==> src/rtl/darkriscv_data_bridge.sv <==
// Bridges the darkriscv strobe-style data port onto a held request/response memory port.
// Sub-word stores become read-modify-write; misaligned or timed-out accesses set a sticky error.
module darkriscv_data_bridge #(
    parameter int unsigned TIMEOUT_CYCLES  = 1024,
    parameter logic [31:0] ERROR_READ_DATA = 32'hFFFFFFFF
) (
    input  logic        clk,
    input  logic        reset,
    input  logic        core_drd,
    input  logic        core_dwr,
    input  logic [31:0] core_daddr,
    input  logic [31:0] core_datao,
    input  logic [2:0]  core_dlen,
    output logic [31:0] core_datai,
    output logic        core_hlt,
    output logic        mem_read,
    output logic        mem_write,
    output logic [31:0] mem_address,
    output logic [31:0] mem_write_data,
    input  logic [31:0] mem_read_data,
    input  logic        mem_response,
    output logic        err
);

    localparam int unsigned CNT_W = (TIMEOUT_CYCLES > 1) ? $clog2(TIMEOUT_CYCLES) : 1;
    localparam logic [CNT_W-1:0] CNT_LAST = CNT_W'(TIMEOUT_CYCLES - 1);

    typedef enum logic [2:0] {IDLE, READ, RMW_READ, RMW_WRITE, WRITE, DONE} state_t;

    state_t           state_q, state_d;
    logic [31:0]      addr_q, addr_d;
    logic [31:0]      data_q, data_d;
    logic [2:0]       dlen_q, dlen_d;
    logic [CNT_W-1:0] cnt_q, cnt_d;
    logic             mem_read_q, mem_read_d;
    logic             mem_write_q, mem_write_d;
    logic             err_q, err_d;
    logic [31:0]      datai_q, datai_d;
    logic             strobe;
    logic             timed_out;
    logic [31:0]      bit_mask;

    function automatic logic [3:0] byte_mask(input logic [2:0] dlen, input logic [1:0] a);
        case (dlen)
            3'b001:  byte_mask = 4'b0001 << a;
            3'b010:  byte_mask = 4'b0011 << a;
            default: byte_mask = 4'b1111;
        endcase
    endfunction

    function automatic logic [31:0] expand_mask(input logic [3:0] m);
        expand_mask = {{8{m[3]}}, {8{m[2]}}, {8{m[1]}}, {8{m[0]}}};
    endfunction

    function automatic logic is_aligned(input logic [2:0] dlen, input logic [1:0] a);
        case (dlen)
            3'b001:  is_aligned = 1'b1;
            3'b010:  is_aligned = ~a[0];
            3'b100:  is_aligned = (a == 2'b00);
            default: is_aligned = 1'b0;
        endcase
    endfunction

    always_comb begin
        strobe    = core_drd | core_dwr;
        timed_out = (cnt_q == CNT_LAST);
        bit_mask  = expand_mask(byte_mask(dlen_q, addr_q[1:0]));

        state_d     = state_q;
        addr_d      = addr_q;
        data_d      = data_q;
        dlen_d      = dlen_q;
        cnt_d       = cnt_q;
        mem_read_d  = mem_read_q;
        mem_write_d = mem_write_q;
        err_d       = err_q;
        datai_d     = datai_q;

        case (state_q)
            IDLE: begin
                if (strobe) begin
                    addr_d = core_daddr;
                    data_d = core_datao;
                    dlen_d = core_dlen;
                    cnt_d  = '0;
                    if (!is_aligned(core_dlen, core_daddr[1:0])) begin
                        err_d   = 1'b1;
                        state_d = DONE;
                        if (core_drd) datai_d = ERROR_READ_DATA;
                    end else if (core_drd) begin
                        mem_read_d = 1'b1;
                        state_d    = READ;
                    end else if (core_dlen == 3'b100) begin
                        mem_write_d = 1'b1;
                        state_d     = WRITE;
                    end else begin
                        mem_read_d = 1'b1;
                        state_d    = RMW_READ;
                    end
                end
            end
            READ, RMW_READ: begin
                if (mem_response) begin
                    mem_read_d = 1'b0;
                    cnt_d      = '0;
                    if (state_q == READ) begin
                        datai_d = mem_read_data;
                        state_d = DONE;
                    end else begin
                        // The merged word replaces the captured store data and is held for the write.
                        data_d      = (mem_read_data & ~bit_mask) | (data_q & bit_mask);
                        mem_write_d = 1'b1;
                        state_d     = RMW_WRITE;
                    end
                end else if (timed_out) begin
                    mem_read_d = 1'b0;
                    err_d      = 1'b1;
                    state_d    = DONE;
                    if (state_q == READ) datai_d = ERROR_READ_DATA;
                end else begin
                    cnt_d = cnt_q + 1'b1;
                end
            end
            WRITE, RMW_WRITE: begin
                if (mem_response) begin
                    mem_write_d = 1'b0;
                    state_d     = DONE;
                end else if (timed_out) begin
                    mem_write_d = 1'b0;
                    err_d       = 1'b1;
                    state_d     = DONE;
                end else begin
                    cnt_d = cnt_q + 1'b1;
                end
            end
            DONE:    state_d = IDLE;
            default: state_d = IDLE;
        endcase
    end

    always_ff @(posedge clk or posedge reset) begin
        if (reset) begin
            state_q     <= IDLE;
            addr_q      <= '0;
            data_q      <= '0;
            dlen_q      <= '0;
            cnt_q       <= '0;
            mem_read_q  <= 1'b0;
            mem_write_q <= 1'b0;
            err_q       <= 1'b0;
            datai_q     <= '0;
        end else begin
            state_q     <= state_d;
            addr_q      <= addr_d;
            data_q      <= data_d;
            dlen_q      <= dlen_d;
            cnt_q       <= cnt_d;
            mem_read_q  <= mem_read_d;
            mem_write_q <= mem_write_d;
            err_q       <= err_d;
            datai_q     <= datai_d;
        end
    end

    // The stall is raised combinationally in the capture cycle so the core never runs past a strobe.
    assign core_hlt       = ((state_q != IDLE) && (state_q != DONE)) || ((state_q == IDLE) && strobe);
    assign mem_read       = mem_read_q;
    assign mem_write      = mem_write_q;
    assign mem_address    = {addr_q[31:2], 2'b00};
    assign mem_write_data = data_q;
    assign core_datai     = datai_q;
    assign err            = err_q;

endmodule

==> config.mk <==
export PLATFORM = ihp-sg13g2
export DESIGN_NAME = darkriscv_data_bridge
export DESIGN_NICKNAME = d
export VERILOG_FILES = /design/src/rtl/darkriscv_data_bridge.sv
export SDC_FILE = /design/constraint.sdc
export NUM_CORES = 1
export LEC_CHECK = 0
export BUFFER_PORTS_ARGS = -buffer_cell sg13g2_buf_1
export CELL_PAD_IN_SITES_DETAIL_PLACEMENT = 1
export CELL_PAD_IN_SITES_GLOBAL_PLACEMENT = 1
export CORE_MARGIN = 25
export CORE_UTILIZATION = 43
export DETAILED_ROUTE_END_ITERATION = 8
export PLACE_DENSITY = 0.95
export REMOVE_ABC_BUFFERS = 1
export SYNTH_ARGS = -nofsm -noshare
export SYNTH_HDL_FRONTEND = slang
export SYNTH_SLANG_ARGS = --single-unit
==> constraint.sdc <==
create_clock -name clk -period 5.8 [get_ports clk]
set_input_delay 0.29 -clock clk [delete_from_list [all_inputs] [get_ports clk]]
set_output_delay 0.29 -clock clk [all_outputs]
set_load 0.005 [all_outputs]
==> results.json, run 1 <==
{
  "maxCapViolations": 0,
  "critPathRequiredTime_ns": 6.03,
  "max-vdd-ir-drop_mv": 3.71,
  "dp_hpwl_um": 20800,
  "gr-usage-all-layers_pct": 8.87,
  "reg2reg_slack_ns": 3.93,
  "core_um2": 23100,
  "startpoint": "state_q[2]",
  "syn_avg_cell_area_um2": 17.1,
  "chipWidth_um": 203,
  "syn_inst": 592,
  "top_layer": "Metal5",
  "synth_warnings": 1,
  "numCtsBuffers": 49,
  "dp_slack_ns": 3.71,
  "n_tap_cell": 0,
  "stdcell_count": 835,
  "hold_start": "core_daddr[10]",
  "hold_viol_final": 0,
  "clk_pin_slew_worst_paths_ns": 0.02,
  "cts.sinks": 115,
  "status": "finished with violations",
  "arrival_ns": 2.11,
  "wl_um": 27400,
  "syn_to_final_growth_pct": 26.7,
  "final.setup.worst_slack_ns": 3.93,
  "power.density_nw_per_um2": 288,
  "period_share_pct": 32.3,
  "synth.distinct_cells": 33,
  "timing.rr.start": "state_q[2]",
  "finalSetupViolCount": 0,
  "path_buf_inv": 5,
  "max_stage_delay_ns": 0.21,
  "setup_tns_ns": 0,
  "grt_pass1_wl_um": 41200,
  "dr.pass1.iters": 4,
  "cp_slowest_cell": "dfrbpq_1",
  "hold_buffers": 0,
  "port_buffers": 201,
  "slew_violations": 0,
  "initial_core_util_pct": 43.9,
  "wl_metal2_um": 15700,
  "rows": 40,
  "holdCritPathClass": "in2reg",
  "rsz0062_at_grt": "false",
  "syn_area_um2": 10100,
  "crit_path_start_kind": "flop",
  "place_inst": 773,
  "wl_metal3_um": 10700,
  "ant_nets": 0,
  "crit_type": "reg2reg",
  "max_slew_margin_pct": 80.9,
  "cts_setup_buffers": 0,
  "ios": 204,
  "path_common_cell": "buf_1",
  "cts_resized": 0,
  "rr_endpoint": "core_datai[30]",
  "grt_antenna_before_repair": 0,
  "final_nets": 928,
  "whs_endpoint": "addr_q[10]",
  "wl_metal4_um": 1020,
  "power.leakage_uw": 0.639,
  "hold_depth": 2,
  "die_h_um": 203,
  "drv_fanout": 1,
  "antenna_cells": 0,
  "grt-ovfl-total": 0,
  "die_area_um2": 41400,
  "crit_path_cell_trace": "buf_1 > or2_1 > or3_1 > a22oi_1 > o21ai_1 > buf_1 > buf_1 > buf_1 > buf_1 > a21oi_1",
  "worst-path-max-fanout": 8,
  "grt_max_degree": 17,
  "drc": 0,
  "clock_latency_ns": 0.37,
  "ff2ff_path_depth": 10,
  "grt_pass1_vias": 5391,
  "period_needed_ns": 1.87,
  "clock_skew_ns": 0.0145,
  "cts_htree_levels": 5,
  "drt_iter0_markers": 257,
  "routedWlPerCell_um": 32.8,
  "drive_above_1_share_pct": 6.71,
  "vias": 5071,
  "gp_congestion": 0.582,
  "cts-root-buf": "buf_8",
  "path_delay_family": "buffers and inverters",
  "ys.flop_type": "dfrbpq_1",
  "crit_path_end_kind": "flop",
  "fmax_mhz": 534,
  "cts_tree": "built",
  "cts_buffer_depth": 3,
  "ys_ff_latch": 115,
  "violations": "max-fanout violations",
  "tightest_slew_ns": 0.480,
  "routed_via_density": 6.07,
  "seq_area_frac_synth_pct": 55.7
}
## layer usage
layer,track usage [%],vias to the layer above
Metal3,12.2,135
Metal2,24.3,2407
Metal5,0,-
Metal4,0.360,5
Metal1,-,2524
## per-stage QoR
stage | utilization, % | hold WS (ns) | total power (µW) | cell area (µm²)
after floorplan | - | 0.270 | 2130 | 9450
after global placement | 48.8 | 0.269 | 2490 | 11300
after detailed placement | 48.8 | 0.276 | 2540 | 11300
after CTS | 55.6 | 0.0900 | 3720 | 12800
after global routing | 55.6 | 0.0626 | 3890 | 12800
final | 55.6 | 0.109 | 3690 | 12800
## logic make-up (layout without fill, tap and decap cells)
family / after synthesis / in the layout / synth area share, %
muxes: 33 / 33 / 5.92
and+or+nand+nor: 147 / 147 / 12.8
buffers and inverters: 141 / 383 / 10.6
other: 1 / 2 / 0.0717
DFF: 115 / 115 / 55.7
AOI/OAI and AO/OA: 153 / 153 / 14.6
xor gates and xnor gates: 2 / 2 / 0.287
## cell type report
| type | instances | area, µm² |
|---|---|---|
| clock buffers | 49 | 1500 |
| clock inverters | 13 | 70.8 |
| fillers | 1558 | 10300 |
| inverters | 72 | 392 |
| multi-input cells | 335 | 3410 |
| flip-flops and latches | 115 | 5630 |
| tie cells | 2 | 14.5 |
| repair buffers | 249 | 1810 |
## where the power goes
part | internal (µW) | switching [µW]
sequential | 1530 | 125
combinational | 369 | 515
clock | 823 | 328
## placed cells by master, fill, tap and decap left out, types with 11 or more instances in the layout
cell	instances
buf_16	16
buf_8	33
nand2b_1	11
inv_1	85
a21oi_1	51
nand2_1	25
o21ai_1	57
nor2_1	40
a22oi_1	41
buf_1	249
dfrbpq_1	115
mux2_1	33
and2_1	27
## cells in the mapped netlist, types with 2 or more instances
master	number	area share, %
o21ai_1	57	5.1
inv_1	72	3.9
nand4_1	4	0.43
nor2_1	40	2.9
buf_4	3	0.43
a21o_1	2	0.25
nand2_1	25	1.8
buf_2	13	1.2
a22oi_1	41	4.4
buf_8	6	1.4
nand2b_1	11	0.99
buf_1	46	3.3
mux2_1	33	5.9
a221oi_1	2	0.29
nor2b_1	6	0.54
or2_1	3	0.27
or4_1	2	0.29
dfrbpq_1	115	56
and3_1	4	0.50
nor3_1	5	0.45
nor3_2	4	0.65
or3_1	2	0.25
and2_1	27	2.4
nand3_1	10	0.90
a21oi_1	51	4.6
## worst max-delay path by stage
stage,depth (start not counted),end
final,10,core_datai[30]
after global routing,9,core_datai[30]
after CTS,10,core_datai[30]
after detailed placement,10,core_datai[30]
after global placement,10,core_datai[30]
after floorplan,1,addr_q[0]
## registers in the layout (all words and copies together) (netlist names)
signal	cells
core_datai	32
addr_q	32
mem_read	1
cnt_q	10
mem_write	1
err	1
state_q	3
dlen_q	3
mem_write_data	32
## worst register-to-register path: cells and delay by family (launching register included)
kind	cells	stage delay, ns
simple gates	2	0.32
flops	1	0.21
compound gates	3	0.33
buf+inv	5	0.88
Power figures use the tool's default switching activity.
==> run 2, diff against run 1 <==
- CORE_UTILIZATION: 43 -> 40
- PLACE_DENSITY: 0.95 -> 0.93
- clock period: 5.8 -> 1.8 ns (I/O delays scaled with it)
==> run 2 against run 1 <==
  * The flow still finishes with violations (max-fanout violations)
  * Cell count rose by 13%
  * Worst hold slack got worse by 0.10 ns
  * Global-route usage rose by 1.1 points
  * Critical path type unchanged
  * Critical endpoint is now mem_write_data[13]
  * Largest power group unchanged
==> results.json, run 2 (same netlist as run 1, synthesis figures left out) <==
{
  "ant_nets": 0,
  "clock_skew_ns": 0.0105,
  "wl_metal3_um": 13100,
  "hold_viol_final": 0,
  "holdCritPathClass": "in2reg",
  "n_tap_cell": 0,
  "final_common_cell": "buf_1",
  "arrival_ns": 1.95,
  "top_layer": "Metal5",
  "cts_htree_levels": 5,
  "clk_pin_slew_worst_paths_ns": 0.03,
  "drv_fanout": 1,
  "antenna_cells": 0,
  "clock_latency_ns": 0.37,
  "fmax_mhz": 579,
  "max-vdd-ir-drop_mv": 17.7,
  "fillers": 1589,
  "cts_buffer_depth": 3,
  "core_um2": 24500,
  "numCtsBuffers": 49,
  "stdcell_count": 945,
  "dp_hpwl_um": 21100,
  "initial_core_util_pct": 41.2,
  "path_depth": 7,
  "finalSetupViolCount": 0,
  "period_share_pct": 95.9,
  "drc": 0,
  "setup.worst_path.end": "mem_write_data[13]",
  "grt_max_degree": 17,
  "startpoint": "state_q[0]",
  "critPathRequiredTime_ns": 2.03,
  "max_slew_margin_pct": 79.2,
  "power.density_nw_per_um2": 849,
  "ff2ff_path_depth": 7,
  "dr.pass1.iters": 4,
  "hold_depth": 4,
  "wl_um": 33700,
  "final_nets": 1038,
  "drt_iter0_markers": 429,
  "chipWidth_um": 209,
  "ios": 204,
  "grt_antenna_before_repair": 0,
  "timing.rr.start": "state_q[0]",
  "cp_slowest_cell": "dlygate4sd3_1",
  "ff_latch_area_um2": 5630,
  "grt-ovfl-total": 0,
  "syn_to_final_growth_pct": 43.7,
  "max_stage_delay_ns": 0.41,
  "rows": 41,
  "multi_input_area_um2": 3410,
  "grt_pass1_vias": 6116,
  "place_inst": 779,
  "path_delay_family": "buffers and inverters",
  "wl_metal2_um": 19000,
  "maxCapViolations": 0,
  "gp_congestion": 0.567,
  "rsz0062_at_grt": "false",
  "crit_path_cell_trace": "or2_1 > or3_1 > nor2_2 > buf_1 > a22oi_1 > dlygate4sd3_1 > o21ai_1",
  "power.leakage_uw": 0.650,
  "routedWlPerCell_um": 35.7,
  "drive_above_1_share_pct": 6.46,
  "port_buffers": 201,
  "cts.sinks": 115,
  "crit_path_start_kind": "flop",
  "violations": "max-fanout violations",
  "die_area_um2": 43700,
  "slew_violations": 0,
  "vias": 5858,
  "die_h_um": 209,
  "gr-usage-all-layers_pct": 10.0,
  "cts-root-buf": "buf_8",
  "wl_metal4_um": 1550,
  "crit_path_end_kind": "flop",
  "status": "finished with violations",
  "cts_tree": "built",
  "rr_endpoint": "mem_write_data[13]",
  "worst-path-max-fanout": 8,
  "fin_util_pct": 59.2,
  "crit_type": "reg2reg",
  "grt_pass1_wl_um": 49400,
  "final_cell_mix": "buf_1, dfrbpq_1, dlygate4sd3_1",
  "period_needed_ns": 1.73,
  "path_buf_inv": 2,
  "tightest_slew_ns": 0.522,
  "routed_via_density": 6.20,
  "reg2reg_slack_ns": 0.07
}
[run 2: changes by cell type in the layout (fill, tap and decap cells not counted), sizes merged]
cell,change
dlygate4sd3,+100
buf,+10
[run 2: metrics by stage]
step | TNS, ns | setup WS [ns] | power [µW] | hold slack, ns | cell area, µm²
2_1_floorplan | -54.89 | -0.470 | 6870 | 0.204 | 9450
3_3_place_gp | 0 | 0.316 | 8050 | 0.270 | 11300
3_5_place_dp | 0 | 0.248 | 8200 | 0.275 | 11300
4_1_cts | 0 | 0.134 | 12100 | 0.000108 | 14500
5_1_grt | 0 | 0.00210 | 12900 | 0.00412 | 14500
6_report | 0 | 0.0743 | 12300 | 0.00718 | 14500
[run 2: layer usage]
layer,vias up,global-route usage [%]
Metal1,2742,-
Metal2,2913,27.2
Metal3,199,13.8
Metal4,4,0.541
Metal5,-,0
[run 2: cell type report]
type | count | area share, %
Clock buffer | 49 | 10.3
Clock inverter | 13 | 0.487
Inverter | 72 | 2.69
Multi-Input combinational cell | 335 | 23.4
Sequential cell | 115 | 38.7
Tie cell | 2 | 0.0998
Timing Repair Buffer | 359 | 24.2
[run 2: worst min path at each step]
stage / startpoint / end / slack [ns]
floorplan: mem_read_data[0] / core_datai[0] / 0.20
global placement: mem_write_data[0] / mem_write_data[0] / 0.27
detailed placement: mem_write_data[1] / mem_write_data[1] / 0.28
CTS: core_datao[22] / mem_write_data[22] / 0.0001
global route: core_datao[22] / mem_write_data[22] / 0.004
finish: core_datao[22] / mem_write_data[22] / 0.007
[run 2: worst reg2reg max path: cells and delay by family, from the launching register on]
kind | cells | stage delay (ns)
compound gates | 2 | 0.16
simple gates | 3 | 0.56
buf+inv | 2 | 0.63
flops | 1 | 0.23
[run 2: report_power, final]
| group | internal, µW | total [µW] | switching [µW] |
|---|---|---|---|
| clock network | 2650 | 3740 | 1090 |
| logic | 1370 | 3230 | 1860 |
| registers | 4930 | 5370 | 443 |
| total | 8950 | 12300 | 3400 |
[run 2: repair_timing]
item                                    in CTS  in global routing
hold buffers                               100                  0
setup buffers                                0                  4
gates resized for setup                      0                  1
endpoints found under the setup margin       0                  3
endpoints found under the hold margin       98                  0
==> run 3, diff against run 2 <==
- ABC_AREA: default -> 1
- CORE_ASPECT_RATIO: default -> 1.25
- RECOVER_POWER: default -> 25
==> run 3 against run 2 <==
  * The flow still finishes with violations (max-fanout violations)
  * Combinational power is 16% higher
  * Wire length fell by 1.8%
  * Clock skew increased by 0.0017 ns
  * Synthesized area is 0.39% higher
  * Non-clock buffer count rose by 8
  * Register-to-register slack gained 0.06 ns
  * Synthesized cell count increased by 1.5%
  * Cell count increased by 2.3%
  * Largest cell class unchanged
==> results.json, run 3 <==
{
  "status": "finished with violations",
  "violations": "max-fanout violations",
  "final_cell_mix": "buf_1, dfrbpq_1, dlygate4sd3_1",
  "numCtsBuffers": 49,
  "chipWidth_um": 193,
  "max_slew_margin_pct": 82.6,
  "power.density_nw_per_um2": 893,
  "whs_endpoint": "mem_write_data[18]",
  "syn_inst": 601,
  "routed_via_density": 5.90,
  "period_share_pct": 92.3,
  "drive_above_1_share_pct": 10.1,
  "synth-xor-area-share_pct": 0.143,
  "grt_pass1_wl_um": 48600,
  "routedWlPerCell_um": 34.2,
  "gp_congestion": 0.587,
  "cp_slowest_cell": "dfrbpq_1",
  "cts-root-buf": "buf_8",
  "reg2reg_slack_ns": 0.14,
  "synth.area.top_cells": "dfrbpq_1, nand2_1, mux2_1",
  "synth-compound-area-share_pct": 10.3,
  "port_buffers": 201,
  "vias": 5704,
  "syn_avg_cell_area_um2": 16.9,
  "crit_path_end_kind": "flop",
  "drv_fanout": 1,
  "path_delay_family": "simple AND/OR/NAND/NOR gates",
  "dp_hpwl_um": 21600,
  "slew_violations": 0,
  "final_nets": 1060,
  "rr_endpoint": "core_datai[26]",
  "setup_tns_ns": 0,
  "synth.distinct_cells": 26,
  "placed_area_um2": 11600,
  "initial_core_util_pct": 41.1,
  "seq_area_frac_synth_pct": 55.5,
  "final_common_cell": "buf_1",
  "hold_viol_final": 0,
  "crit_path_start_kind": "flop",
  "n_tap_cell": 0,
  "fin_area_um2": 14700,
  "wl_metal3_um": 12500,
  "synthSimpleGateAreaFrac_pct": 21.5,
  "grt-ovfl-total": 0,
  "grt_pass1_vias": 5970,
  "hold_start": "mem_read_data[18]",
  "ys_ff_latch": 115,
  "synth_warnings": 1,
  "tightest_slew_ns": 0.437,
  "power_uw": 13100,
  "rows": 46,
  "max-vdd-ir-drop_mv": 13.2,
  "timing.rr.start": "cnt_q[1]",
  "hold_depth": 3,
  "syn_area_um2": 10200,
  "yosys.area.top_type_share_pct": 55.5,
  "cts_tree": "built",
  "wl_metal4_um": 1870,
  "yosys.area.top_type": "dfrbpq_1",
  "power.leakage_uw": 0.646,
  "grt_antenna_before_repair": 0,
  "period_needed_ns": 1.66,
  "wl_metal2_um": 18800,
  "fin_util_pct": 59.5,
  "ys.flop_type": "dfrbpq_1",
  "arrival_ns": 1.89,
  "ff2ff_path_depth": 12,
  "die_area_um2": 43900,
  "wl_um": 33100,
  "ios": 204,
  "clock_skew_ns": 0.0122,
  "critPathRequiredTime_ns": 2.03,
  "holdCritPathClass": "in2reg",
  "clock_latency_ns": 0.37,
  "cts_buffer_depth": 3,
  "max_stage_delay_ns": 0.21,
  "yosysMostFrequentCell": "dfrbpq_1",
  "place_inst": 811,
  "fmax_mhz": 602,
  "cts.sinks": 115,
  "gr-usage-all-layers_pct": 10.1,
  "rsz0062_at_grt": "false",
  "maxCapViolations": 0,
  "drc": 0,
  "dr.pass1.iters": 4,
  "drt_iter0_markers": 371,
  "core_um2": 24700,
  "cts_htree_levels": 5,
  "grt_max_degree": 17,
  "finalSetupViolCount": 0,
  "synth_comb_area_leader": "simple AND/OR/NAND/NOR gates",
  "syn_to_final_growth_pct": 44.7,
  "worst-path-max-fanout": 8,
  "die_h_um": 228,
  "antenna_cells": 0,
  "stdcell_count": 967,
  "crit_type": "reg2reg",
  "path_common_cell": "nand2_2",
  "muxShareOfSynthArea_pct": 5.36,
  "crit_path_cell_trace": "nand2_2 > nor3_2 > nand3_1 > nor2b_2 > nand3_1 > nand2_2 > nand2_2 > nand2_2 > nand2_2 > buf_1 > nand2_2 > nand2_1",
  "ant_nets": 0,
  "path_buf_inv": 1,
  "clk_pin_slew_worst_paths_ns": 0.02,
  "ys_top_cells_by_count": "dfrbpq_1, nand2_1, buf_1"
}
## run 3: worst min-delay path, cell delays in order
cell and delay [ns]:
buf_1 0.08, a22oi_1 0.09, a21oi_1 0.08
## run 3: final cells by class
| type | count | area (µm²) |
|---|---|---|
| tie | 2 | 14.5 |
| timing repair buffer | 367 | 3520 |
| multi-input combinational | 394 | 3810 |
| sequential | 115 | 5630 |
| clock inverter | 13 | 70.8 |
| clock buffer | 49 | 1500 |
| fill | 1634 | 10000 |
| inverter | 27 | 149 |
## run 3: what timing repair did
| action | CTS | global route |
|---|---|---|
| hold endpoints to repair | 82 | 1 |
| hold buffers | 93 | 1 |
| setup buffers | 0 | 0 |
| resized for setup | 0 | 7 |
| endpoints found under the setup margin | 0 | 18 |
## run 3: worst max-delay path by stage
stage | end | slack [ns] | depth (start not counted) | start
after floorplan | core_datai[29] | -0.95 | 8 | state_q[1]
after global placement | mem_write_data[7] | 0.24 | 9 | state_q[1]
after detailed placement | mem_write_data[7] | 0.16 | 11 | state_q[1]
after CTS | mem_write_data[26] | 0.006 | 7 | state_q[2]
after global routing | core_datai[26] | 0.01 | 12 | cnt_q[1]
final | core_datai[26] | 0.14 | 12 | cnt_q[1]
## run 3: logic make-up (layout without fill, tap and decap cells)
group | after synthesis | after routing
and+or+nand+nor | 257 | 257
DFF | 115 | 115
AOI/OAI and AO/OA | 106 | 106
buffers and inverters | 91 | 456
muxes | 30 | 30
other | 1 | 2
xor gates and xnor gates | 1 | 1
## run 3: metal layers
| metal | GRT usage [%] | up-vias | part of all wire (%) |
|---|---|---|---|
| Metal1 | - | 2789 | - |
| Metal2 | 27.8 | 2730 | 57 |
| Metal3 | 13.2 | 185 | 38 |
| Metal4 | 1.17 | 0 | 5.7 |
| Metal5 | 0 | - | 0 |
## run 3: per-stage QoR
stage               hold slack (ns)  worst slack (ns)
floorplan                     0.204            -0.948
global placement              0.274             0.238
detailed placement            0.279             0.163
CTS                      0.00000538           0.00628
global route                 0.0257            0.0137
finish                       0.0194             0.139
## run 3: power by group
part / switching [µW] / total (µW) / internal (µW)
logic: 2200 / 3740 / 1550
registers: 495 / 5640 / 5150
clock network: 1100 / 3750 / 2650
